--- config.mk ---
export PLATFORM = asap7
export DESIGN_NAME = da_fir_feeder
export DESIGN_NICKNAME = d
export VERILOG_FILES = /design/src/rtl/da_fir_pkg.sv /design/src/rtl/sync_fifo.sv /design/src/rtl/da_fir_feeder.sv
export SDC_FILE = /design/constraint.sdc
export NUM_CORES = 1
export LEC_CHECK = 0
export ABC_AREA = 1
export ABC_CLOCK_PERIOD_IN_PS = 860
export BUFFER_PORTS_ARGS = -buffer_cell BUFx3_ASAP7_75t_R
export CAP_MARGIN = 20
export CORE_AREA = 1 1 14 14.2
export CORNER = WC
export DETAILED_ROUTE_END_ITERATION = 10
export DIE_AREA = 0 0 15 15.2
export GPL_TIMING_DRIVEN = 1
export PLACE_DENSITY = 0.81
export SYNTH_ARGS = -nofsm -noshare
export SYNTH_HDL_FRONTEND = slang
export SYNTH_SLANG_ARGS = --single-unit
export TNS_END_PERCENT = 100
--- constraint.sdc ---
# times in ps, capacitances in fF
create_clock -name clk -period 860 [get_ports clk]
set_input_delay 172 -clock clk [delete_from_list [all_inputs] [get_ports clk]]
set_output_delay 172 -clock clk [all_outputs]
set_load 1 [all_outputs]
--- src/rtl/da_fir_pkg.sv ---
// Shared definitions for the distributed-arithmetic FIR core and its stream feeder.
package da_fir_pkg;

    localparam int OPSIZE_DEFAULT = 12;
    localparam int BAAT_DEFAULT   = 3;

    typedef enum logic [1:0] {
        IDLE,
        START,
        WAIT
    } feeder_state_t;

    // Core iterations per sample.
    function automatic int cyc(input int opsize, input int baat);
        return opsize / baat;
    endfunction

endpackage

--- src/rtl/sync_fifo.sv ---
// Single-clock FIFO with a combinational head output and an occupancy count.
module sync_fifo #(
    parameter int WIDTH = 8,
    parameter int DEPTH = 8
) (
    input  logic                     clk,
    input  logic                     rst,
    input  logic                     push,
    input  logic [WIDTH-1:0]         push_data,
    input  logic                     pop,
    output logic [WIDTH-1:0]         pop_data,
    output logic                     full,
    output logic                     empty,
    output logic [$clog2(DEPTH):0]   level
);

    localparam int AW = $clog2(DEPTH);

    logic [WIDTH-1:0] mem [DEPTH];
    logic [AW-1:0]    wr_ptr;
    logic [AW-1:0]    rd_ptr;
    logic             do_push;
    logic             do_pop;

    assign full     = (level == (AW+1)'(DEPTH));
    assign empty    = (level == '0);
    assign do_push  = push && !full;
    assign do_pop   = pop && !empty;
    assign pop_data = mem[rd_ptr];

    // NOTE: sequential state uses non-blocking assignments so every flop samples pre-edge values.
    always_ff @(posedge clk) begin
        if (rst) begin
            wr_ptr <= '0;
            rd_ptr <= '0;
            level  <= '0;
        end else begin
            // Power-of-two depth lets the pointers wrap on their own.
            if (do_push) wr_ptr <= wr_ptr + 1'b1;
            if (do_pop)  rd_ptr <= rd_ptr + 1'b1;
            case ({do_push, do_pop})
                2'b10:   level <= level + 1'b1;
                2'b01:   level <= level - 1'b1;
                default: level <= level;
            endcase
        end
    end

    // NOTE: storage has no reset; entries are only read after being written, so it can map to RAM.
    always_ff @(posedge clk) begin
        if (do_push) mem[wr_ptr] <= push_data;
    end

endmodule

--- src/rtl/da_fir_feeder.sv ---
// Stream front-end for the DA FIR core: buffers samples, launches one computation per sample,
// and returns each result on a back-pressured output stream.
module da_fir_feeder
    import da_fir_pkg::*;
#(
    parameter int OPSIZE  = OPSIZE_DEFAULT,
    parameter int BAAT    = BAAT_DEFAULT,
    parameter int DEPTH   = 8,
    parameter int TIMEOUT = 64
) (
    input  logic                     clk,
    input  logic                     rst,
    input  logic                     s_valid,
    output logic                     s_ready,
    input  logic [OPSIZE-1:0]        s_data,
    output logic                     fir_start,
    output logic [OPSIZE-1:0]        fir_xin,
    input  logic                     fir_ready,
    input  logic [OPSIZE:0]          fir_yout,
    output logic                     m_valid,
    input  logic                     m_ready,
    output logic [OPSIZE:0]          m_data,
    output logic [$clog2(DEPTH):0]   level,
    output logic                     busy,
    output logic                     err
);

    localparam int CW = $clog2(TIMEOUT);

    if (OPSIZE % BAAT != 0) begin : g_bad_baat
        $error("OPSIZE must be a multiple of BAAT");
    end
    if (DEPTH < 2 || (DEPTH & (DEPTH - 1)) != 0) begin : g_bad_depth
        $error("DEPTH must be a power of two, at least 2");
    end
    if (TIMEOUT <= cyc(OPSIZE, BAAT) + 2) begin : g_bad_timeout
        $error("TIMEOUT must exceed one core computation");
    end

    feeder_state_t     state;
    feeder_state_t     state_nxt;
    logic [CW-1:0]     wait_cnt;
    logic              launch;
    logic              capture;
    logic              timeout;
    logic              fifo_full;
    logic              fifo_empty;
    logic [OPSIZE-1:0] fifo_head;

    sync_fifo #(
        .WIDTH (OPSIZE),
        .DEPTH (DEPTH)
    ) u_fifo (
        .clk       (clk),
        .rst       (rst),
        .push      (s_valid && s_ready),
        .push_data (s_data),
        .pop       (launch),
        .pop_data  (fifo_head),
        .full      (fifo_full),
        .empty     (fifo_empty),
        .level     (level)
    );

    assign s_ready   = !fifo_full;
    assign fir_start = (state == START);
    assign busy      = (state != IDLE);

    // NOTE: every signal written here gets a default first, so no path leaves it unassigned (no latch).
    always_comb begin
        state_nxt = state;
        launch    = 1'b0;
        capture   = 1'b0;
        timeout   = 1'b0;
        case (state)
            IDLE: begin
                // Launch only into an idle core so it is never restarted mid-computation.
                if (!fifo_empty && fir_ready) begin
                    launch    = 1'b1;
                    state_nxt = START;
                end
            end
            START: state_nxt = WAIT;
            WAIT: begin
                if (fir_ready) begin
                    // The core holds yout while idle, so a blocked output slot just waits here.
                    if (!m_valid || m_ready) begin
                        capture   = 1'b1;
                        state_nxt = IDLE;
                    end
                end else if (wait_cnt == CW'(TIMEOUT - 1)) begin
                    timeout   = 1'b1;
                    state_nxt = IDLE;
                end
            end
            default: state_nxt = IDLE;
        endcase
    end

    always_ff @(posedge clk) begin
        if (rst) begin
            state    <= IDLE;
            fir_xin  <= '0;
            wait_cnt <= '0;
            m_valid  <= 1'b0;
            m_data   <= '0;
            err      <= 1'b0;
        end else begin
            state <= state_nxt;
            if (launch) fir_xin <= fifo_head;
            // Only cycles spent waiting on the core count toward the timeout.
            if (state != WAIT)   wait_cnt <= '0;
            else if (!fir_ready) wait_cnt <= wait_cnt + 1'b1;
            if (capture) begin
                m_valid <= 1'b1;
                m_data  <= fir_yout;
            end else if (m_ready) begin
                m_valid <= 1'b0;
            end
            if (timeout) err <= 1'b1;
        end
    end

endmodule

Yosys cells after proc, flatten, opt, wreduce, memory -nomap -nowiden
Memories as Yosys holds them, arrays and structs flattened. A register that Yosys moved wholly into a read port is not among the register bits.
Index checks and enable logic that the tools add are counted.
{"block": "op_classes", "n_addsub": 5, "n_eq_ne": 10, "n_mux": 18, "reduce_logical": 15}
{"cell": "$mux W1", "count": 12}
{"cell": "$mux W2", "count": 4}
{"cell": "$pmux W4 S2", "count": 1}
{"cell": "$add A3 B1 Y3 const B", "count": 2}
{"cell": "$add A6 B1 Y6 const B", "count": 1}
{"cell": "$eq A6 B6 Y1 const B", "count": 1}
{"cell": "$ne A3 B3 Y1 const B", "count": 2}
{"cell": "$pmux W2 S3", "count": 1}
{"cell": "$reduce_bool A2 Y1", "count": 3}
{"cell": "$add A4 B1 Y4 const B", "count": 1}
{"cell": "$eq A2 B1 Y1 const B", "count": 2}
{"cell": "$eq A2 B2 Y1 const B", "count": 2}
{"cell": "$eq A4 B4 Y1 const B", "count": 1}
{"cell": "$logic_and A1 B1 Y1", "count": 4}
{"cell": "$logic_not A4 Y1", "count": 1}
{"cell": "$ne A2 B2 Y1 const B", "count": 2}
{"cell": "$sub A4 B1 Y4 const B", "count": 1}
{"cell": "$logic_not A1 Y1", "count": 3}
{"cell": "$reduce_and A3 Y1", "count": 1}
{"cell": "$logic_not A2 Y1", "count": 1}
{"cell": "$reduce_or A2 Y1", "count": 1}
{"cell": "$logic_or A1 B1 Y1", "count": 1}
{"block": "word_totals", "reg_bits": 33, "ramBits": 96, "out_inout_bits": 34, "mem_count": 1}
{"memory": "u_fifo.mem", "words": 8, "width": 12, "read_ports": 1, "rd_clocked_by_memory_dff": 1, "write_ports": 1, "line": "sync_fifo.sv:19", "rtl": "logic [WIDTH-1:0] mem [DEPTH];"}

Logic depth before layout (Yosys ltp)
{"block": "depth", "ltp_word": 8, "mapped_depth": 9, "mapped_depth_nobuf": 9}

Modules after synthesis
A second synthesis with hierarchy kept.
{"block": "hier_totals", "hier_cells": 753, "hier_area_um2": 98.094}
{"module": "sync_fifo", "instances": 1, "cells_each": 557, "area_each_um2": 74.154, "seq_area_each_um2": 31.784}
{"module": "da_fir_feeder", "instances": 1, "cells_each": 196, "area_each_um2": 23.940, "seq_area_each_um2": 10.206}

Worst setup path after synthesis
OpenSTA, ideal clock, no wires.
{"block": "synth_timing", "path_type": "input to register", "start": "input port fir_ready", "end": "register u_fifo.level[2]", "setup_time_ps": 29.9, "arrival_ps": 485.7, "required_time_ps": 830.1, "slack_ps": 344.4, "cell_stages": 9, "path_buffers": 0, "path_cell_list": "INVx1 NOR2x1 OAI21x1 NOR2x2 FAx1 XOR2x2 NAND2x1 OAI21x1 AOI21x1"}
{"block": "synth_via", "elab_chain_cells": 6}
{"item": "start, declared", "line": "da_fir_feeder.sv:18", "rtl": "input logic fir_ready,"}
{"item": "$logic_and A1 B1 Y1 *", "line": "da_fir_feeder.sv:78", "rtl": "if (!fifo_empty && fir_ready) begin"}
{"item": "$mux W1 *", "line": "da_fir_feeder.sv:78"}
{"item": "$mux W1 *", "line": "da_fir_feeder.sv:75", "rtl": "case (state)"}
{"item": "$logic_and A1 B1 Y1 *", "line": "sync_fifo.sv:28", "rtl": "assign do_pop = pop && !empty;"}
{"item": "$eq A2 B1 Y1 / $eq A2 B2 Y1 (equally long branches)", "line": "sync_fifo.sv:41", "rtl": "case ({do_push, do_pop})"}
{"item": "$pmux W4 S2 / $reduce_bool A2 Y1 (equally long branches)"}
{"item": "end signal, assigned", "line": "sync_fifo.sv:42", "rtl": "2'b10: level <= level + 1'b1;"}
{"item": "end signal, assigned", "line": "sync_fifo.sv:43", "rtl": "2'b01: level <= level - 1'b1;"}
{"item": "end signal, assigned", "line": "sync_fifo.sv:44", "rtl": "default: level <= level;"}
{"item": "end, declared", "line": "sync_fifo.sv:14", "rtl": "output logic [$clog2(DEPTH):0] level"}
Mark *: on every way between the ends. The rest lies on a longest branch, timed or not.
A chain may end at the register's enable or synchronous reset.

==> run summary <==
reg-to-reg setup timing slack: 298 ps
setup violators final: 0
VDD IR max: 1.76 mV
GRT Util Overall: 9.81%
final non-filler cell total: 943
Final period util: 65.4%
post-synth net total: 834
simple-gate share of the synthesized area: 22.3%
M2 Use GR: 22.9%
Yosys reg bits: 141
Worst EP required: 955 ps
GRT overflow: 0
sequential share of the synthesized area: 41.3%
Least-Margin Pin Slew: 268 ps
n_diodes: 0
pin count of the biggest net entering global routing: 39
skew final: 8.31 ps
Hold Path Depth: 1
Rel. slew slack: 16.4%
XOR/XNOR Fraction of Synth Area: 0.161%
CTS tree: built
M4 WL post-DR: 181 um
WHS Endpoint: err$_SDFFE_PP0P_
Longest Clk Path Bufs: 2
nets@finish: 865
Final Hold Vio Count: 0
first-pass GRT wire length: 2.89 mm
GR Util M3: 19.7%
die area: 228 sq um
Core Area: 168 sq um
Synth Instances: 803
Die Ht: 15.2 um
MaxCap Viol Count: 0
fraction of registers with async set/reset: 0%
vias in the first global route: 6,047
Avg WL per Cell: 1.88 um
# hold bufs at CTS: 0
Final HPWL DP: 1.22 mm
mapped cell area: 99.5 sq um
Crit Path Category: reg2reg
routed via count: 6,495
CP Max Fanout: 38
RSZ-0062 raised after global routing: false
worst hold-check path type: reg2reg
Final GP Congestion: 0.552
Synth Warn #: 1
post-synthesis adder-cell area fraction: 0.205%
final period demand of the worst path: 562 ps
reg2reg end: fir_xin[7]$_SDFFE_PP0P_
Die W: 15 um
M3 WL: 853 um
largest family of logic cells by synthesized area: compound AO/OA/AOI/OAI gates
placed cell count: 911
drt first pass iters: 3
Port Buffer Count: 63
post-CTS sizing: 0
io pins: 64
compound-gate portion of the synthesized area: 25.7%
Leak: 1390 nW
Max Fclk: 1780 MHz
Mean Syn Cell Area: 0.124 sq um
# rows: 48
layer with the highest usage: M2
H-tree depth: 4
worst skew pair latency: 123 ps
Worst setup SP type: flop
drt via density: 6.89
setup bufs post-CTS: 0
CP Data Arrival Time: 657 ps
final core occ: 65.1%
M4 global-route usage: 2.80%
Worst Reg-to-Reg Cells: 6
Sink Count: 141
WL M2: 708 um
Min-Delay Startpoint: err$_SDFFE_PP0P_
Final Max Slew Viols: 0
final wirelength: 1.77 mm
CP Capture Type: flop
Routed Antenna Nets: 0
Iteration-0 DRC Markers: 66
layout cell share with drive strength beyond 1: 26.0%
R2R Path Start: u_fifo.rd_ptr[0]$_SDFFE_PP0P_
PwrDens: 5770 nW/um^2
Layout area overhead: 9.91%
Cell variety after synth: 31
drt drc: 0
setup TNS: 0 ps
fillcell total: 855
Initial Utilization: 59.2%
Clock transition at path regs: 23 ps
dominant synthesized flop cell: DFFHQNx1
root buffer cell: BUFx4
Inserted Clock Buffers: 17
status: finished, final reports clean
[Yosys cell counts (9+ instances only)]
| cell | instances | area (sq um) |
|---|---|---|
| AO21x1 | 56 | 4.90 |
| AND2x2 | 17 | 1.49 |
| OR3x1 | 28 | 2.45 |
| OA21x2 | 63 | 6.43 |
| OA211x2 | 13 | 1.52 |
| OAI21x1 | 44 | 5.13 |
| NAND2x1 | 87 | 7.61 |
| NOR2x1 | 83 | 7.26 |
| DFFHQNx1 | 141 | 41.1 |
| INVx1 | 118 | 5.16 |
| BUFx2 | 39 | 2.84 |
| AOI21x1 | 55 | 6.42 |
| AND3x1 | 10 | 0.875 |
| NAND2x2 | 9 | 1.31 |
[logic make-up after synthesis]
group,Yosys count
flops,141
buf+inv,176
fa+ha+maj,1
xor+xnor,1
compound gates,241
simple gates,243
[area by class of cell]
cell class / count / area (sq um) / share of cell area (%)
Tap cell: 96 / 2.80 / 2.56
Clock inverter: 4 / 0.321 / 0.293
Multi-Input combinational cell: 486 / 48.1 / 44.0
Timing Repair Buffer: 68 / 5.89 / 5.39
Clock buffer: 28 / 5.77 / 5.28
Sequential cell: 141 / 41.1 / 37.6
Inverter: 120 / 5.34 / 4.88
[how the worst max path moves through the flow]
stage | to | from | slack [ps]
6_report | fir_xin[7]$_SDFFE_PP0P_ | u_fifo.rd_ptr[0]$_SDFFE_PP0P_ | 298
5_1_grt | fir_xin[6]$_SDFFE_PP0P_ | u_fifo.rd_ptr[0]$_SDFFE_PP0P_ | 284
4_1_cts | fir_xin[6]$_SDFFE_PP0P_ | u_fifo.rd_ptr[0]$_SDFFE_PP0P_ | 306
2_1_floorplan | u_fifo.level[2]$_SDFFE_PP0P_ | fir_ready | 344
3_5_place_dp | fir_xin[6]$_SDFFE_PP0P_ | u_fifo.rd_ptr[0]$_SDFFE_PP0P_ | 312
3_3_place_gp | fir_xin[10]$_SDFFE_PP0P_ | u_fifo.rd_ptr[0]$_SDFFE_PP0P_ | 322
[power breakdown]
group,total [W],internal [W],switching (W)
Clock,0.000170,0.000111,0.0000591
Sequential,0.000251,0.000225,0.0000254
Combinational,0.000210,0.0000979,0.000111
Total,0.000631,0.000434,0.000196
[placed cells by master, fill, tap and decap left out, types with 13 or more instances in the layout]
cell	synthesis	layout
DFFHQNx1	141	140
INVx1	118	117
NAND2x1	87	87
NOR2x1	83	83
BUFx3	7	64
OA21x2	63	63
AO21x1	56	56
AOI21x1	55	55
OAI21x1	44	44
OR3x1	28	28
BUFx10	0	22
AND2x2	17	17
OA211x2	13	13
[stage by stage]
step	area, sq um	hold slack, ps	power (W)	setup slack [ps]
after floorplan	99.5	74.8	0.000434	344
after global placement	103	78.1	0.000462	322
after detailed placement	103	79.1	0.000466	312
after CTS	109	79.3	0.000633	306
after global routing	109	81.0	0.000651	284
final	109	78.6	0.000631	298
[critical path, cell delays in order, from the launching register on]
cell      delay (ps)
DFFHQNx3         196
INVx2            158
OA21x2            76
OAI21x1           20
AOI21x1           27
OAI21x1           22
AOI21x1           22
[sequential cells by signal (all words and copies together), names as in the netlist]
| register | count |
|---|---|
| u_fifo.mem | 96 |
| m_data | 13 |
| fir_xin | 12 |
| wait_cnt | 6 |
| u_fifo.level | 4 |
| u_fifo.rd_ptr | 3 |
| u_fifo.wr_ptr | 3 |
| state | 2 |
| err | 1 |
| m_valid | 1 |
[per-layer routing]
metal / vias up / part of all wire, %
M1: 2604 / -
M2: 3519 / 40
M3: 337 / 48
M4: 35 / 10
M5: 0 / 1.6
M6: 0 / 0
M7: - / 0
Note: power is estimated with default switching activity, not from simulation.
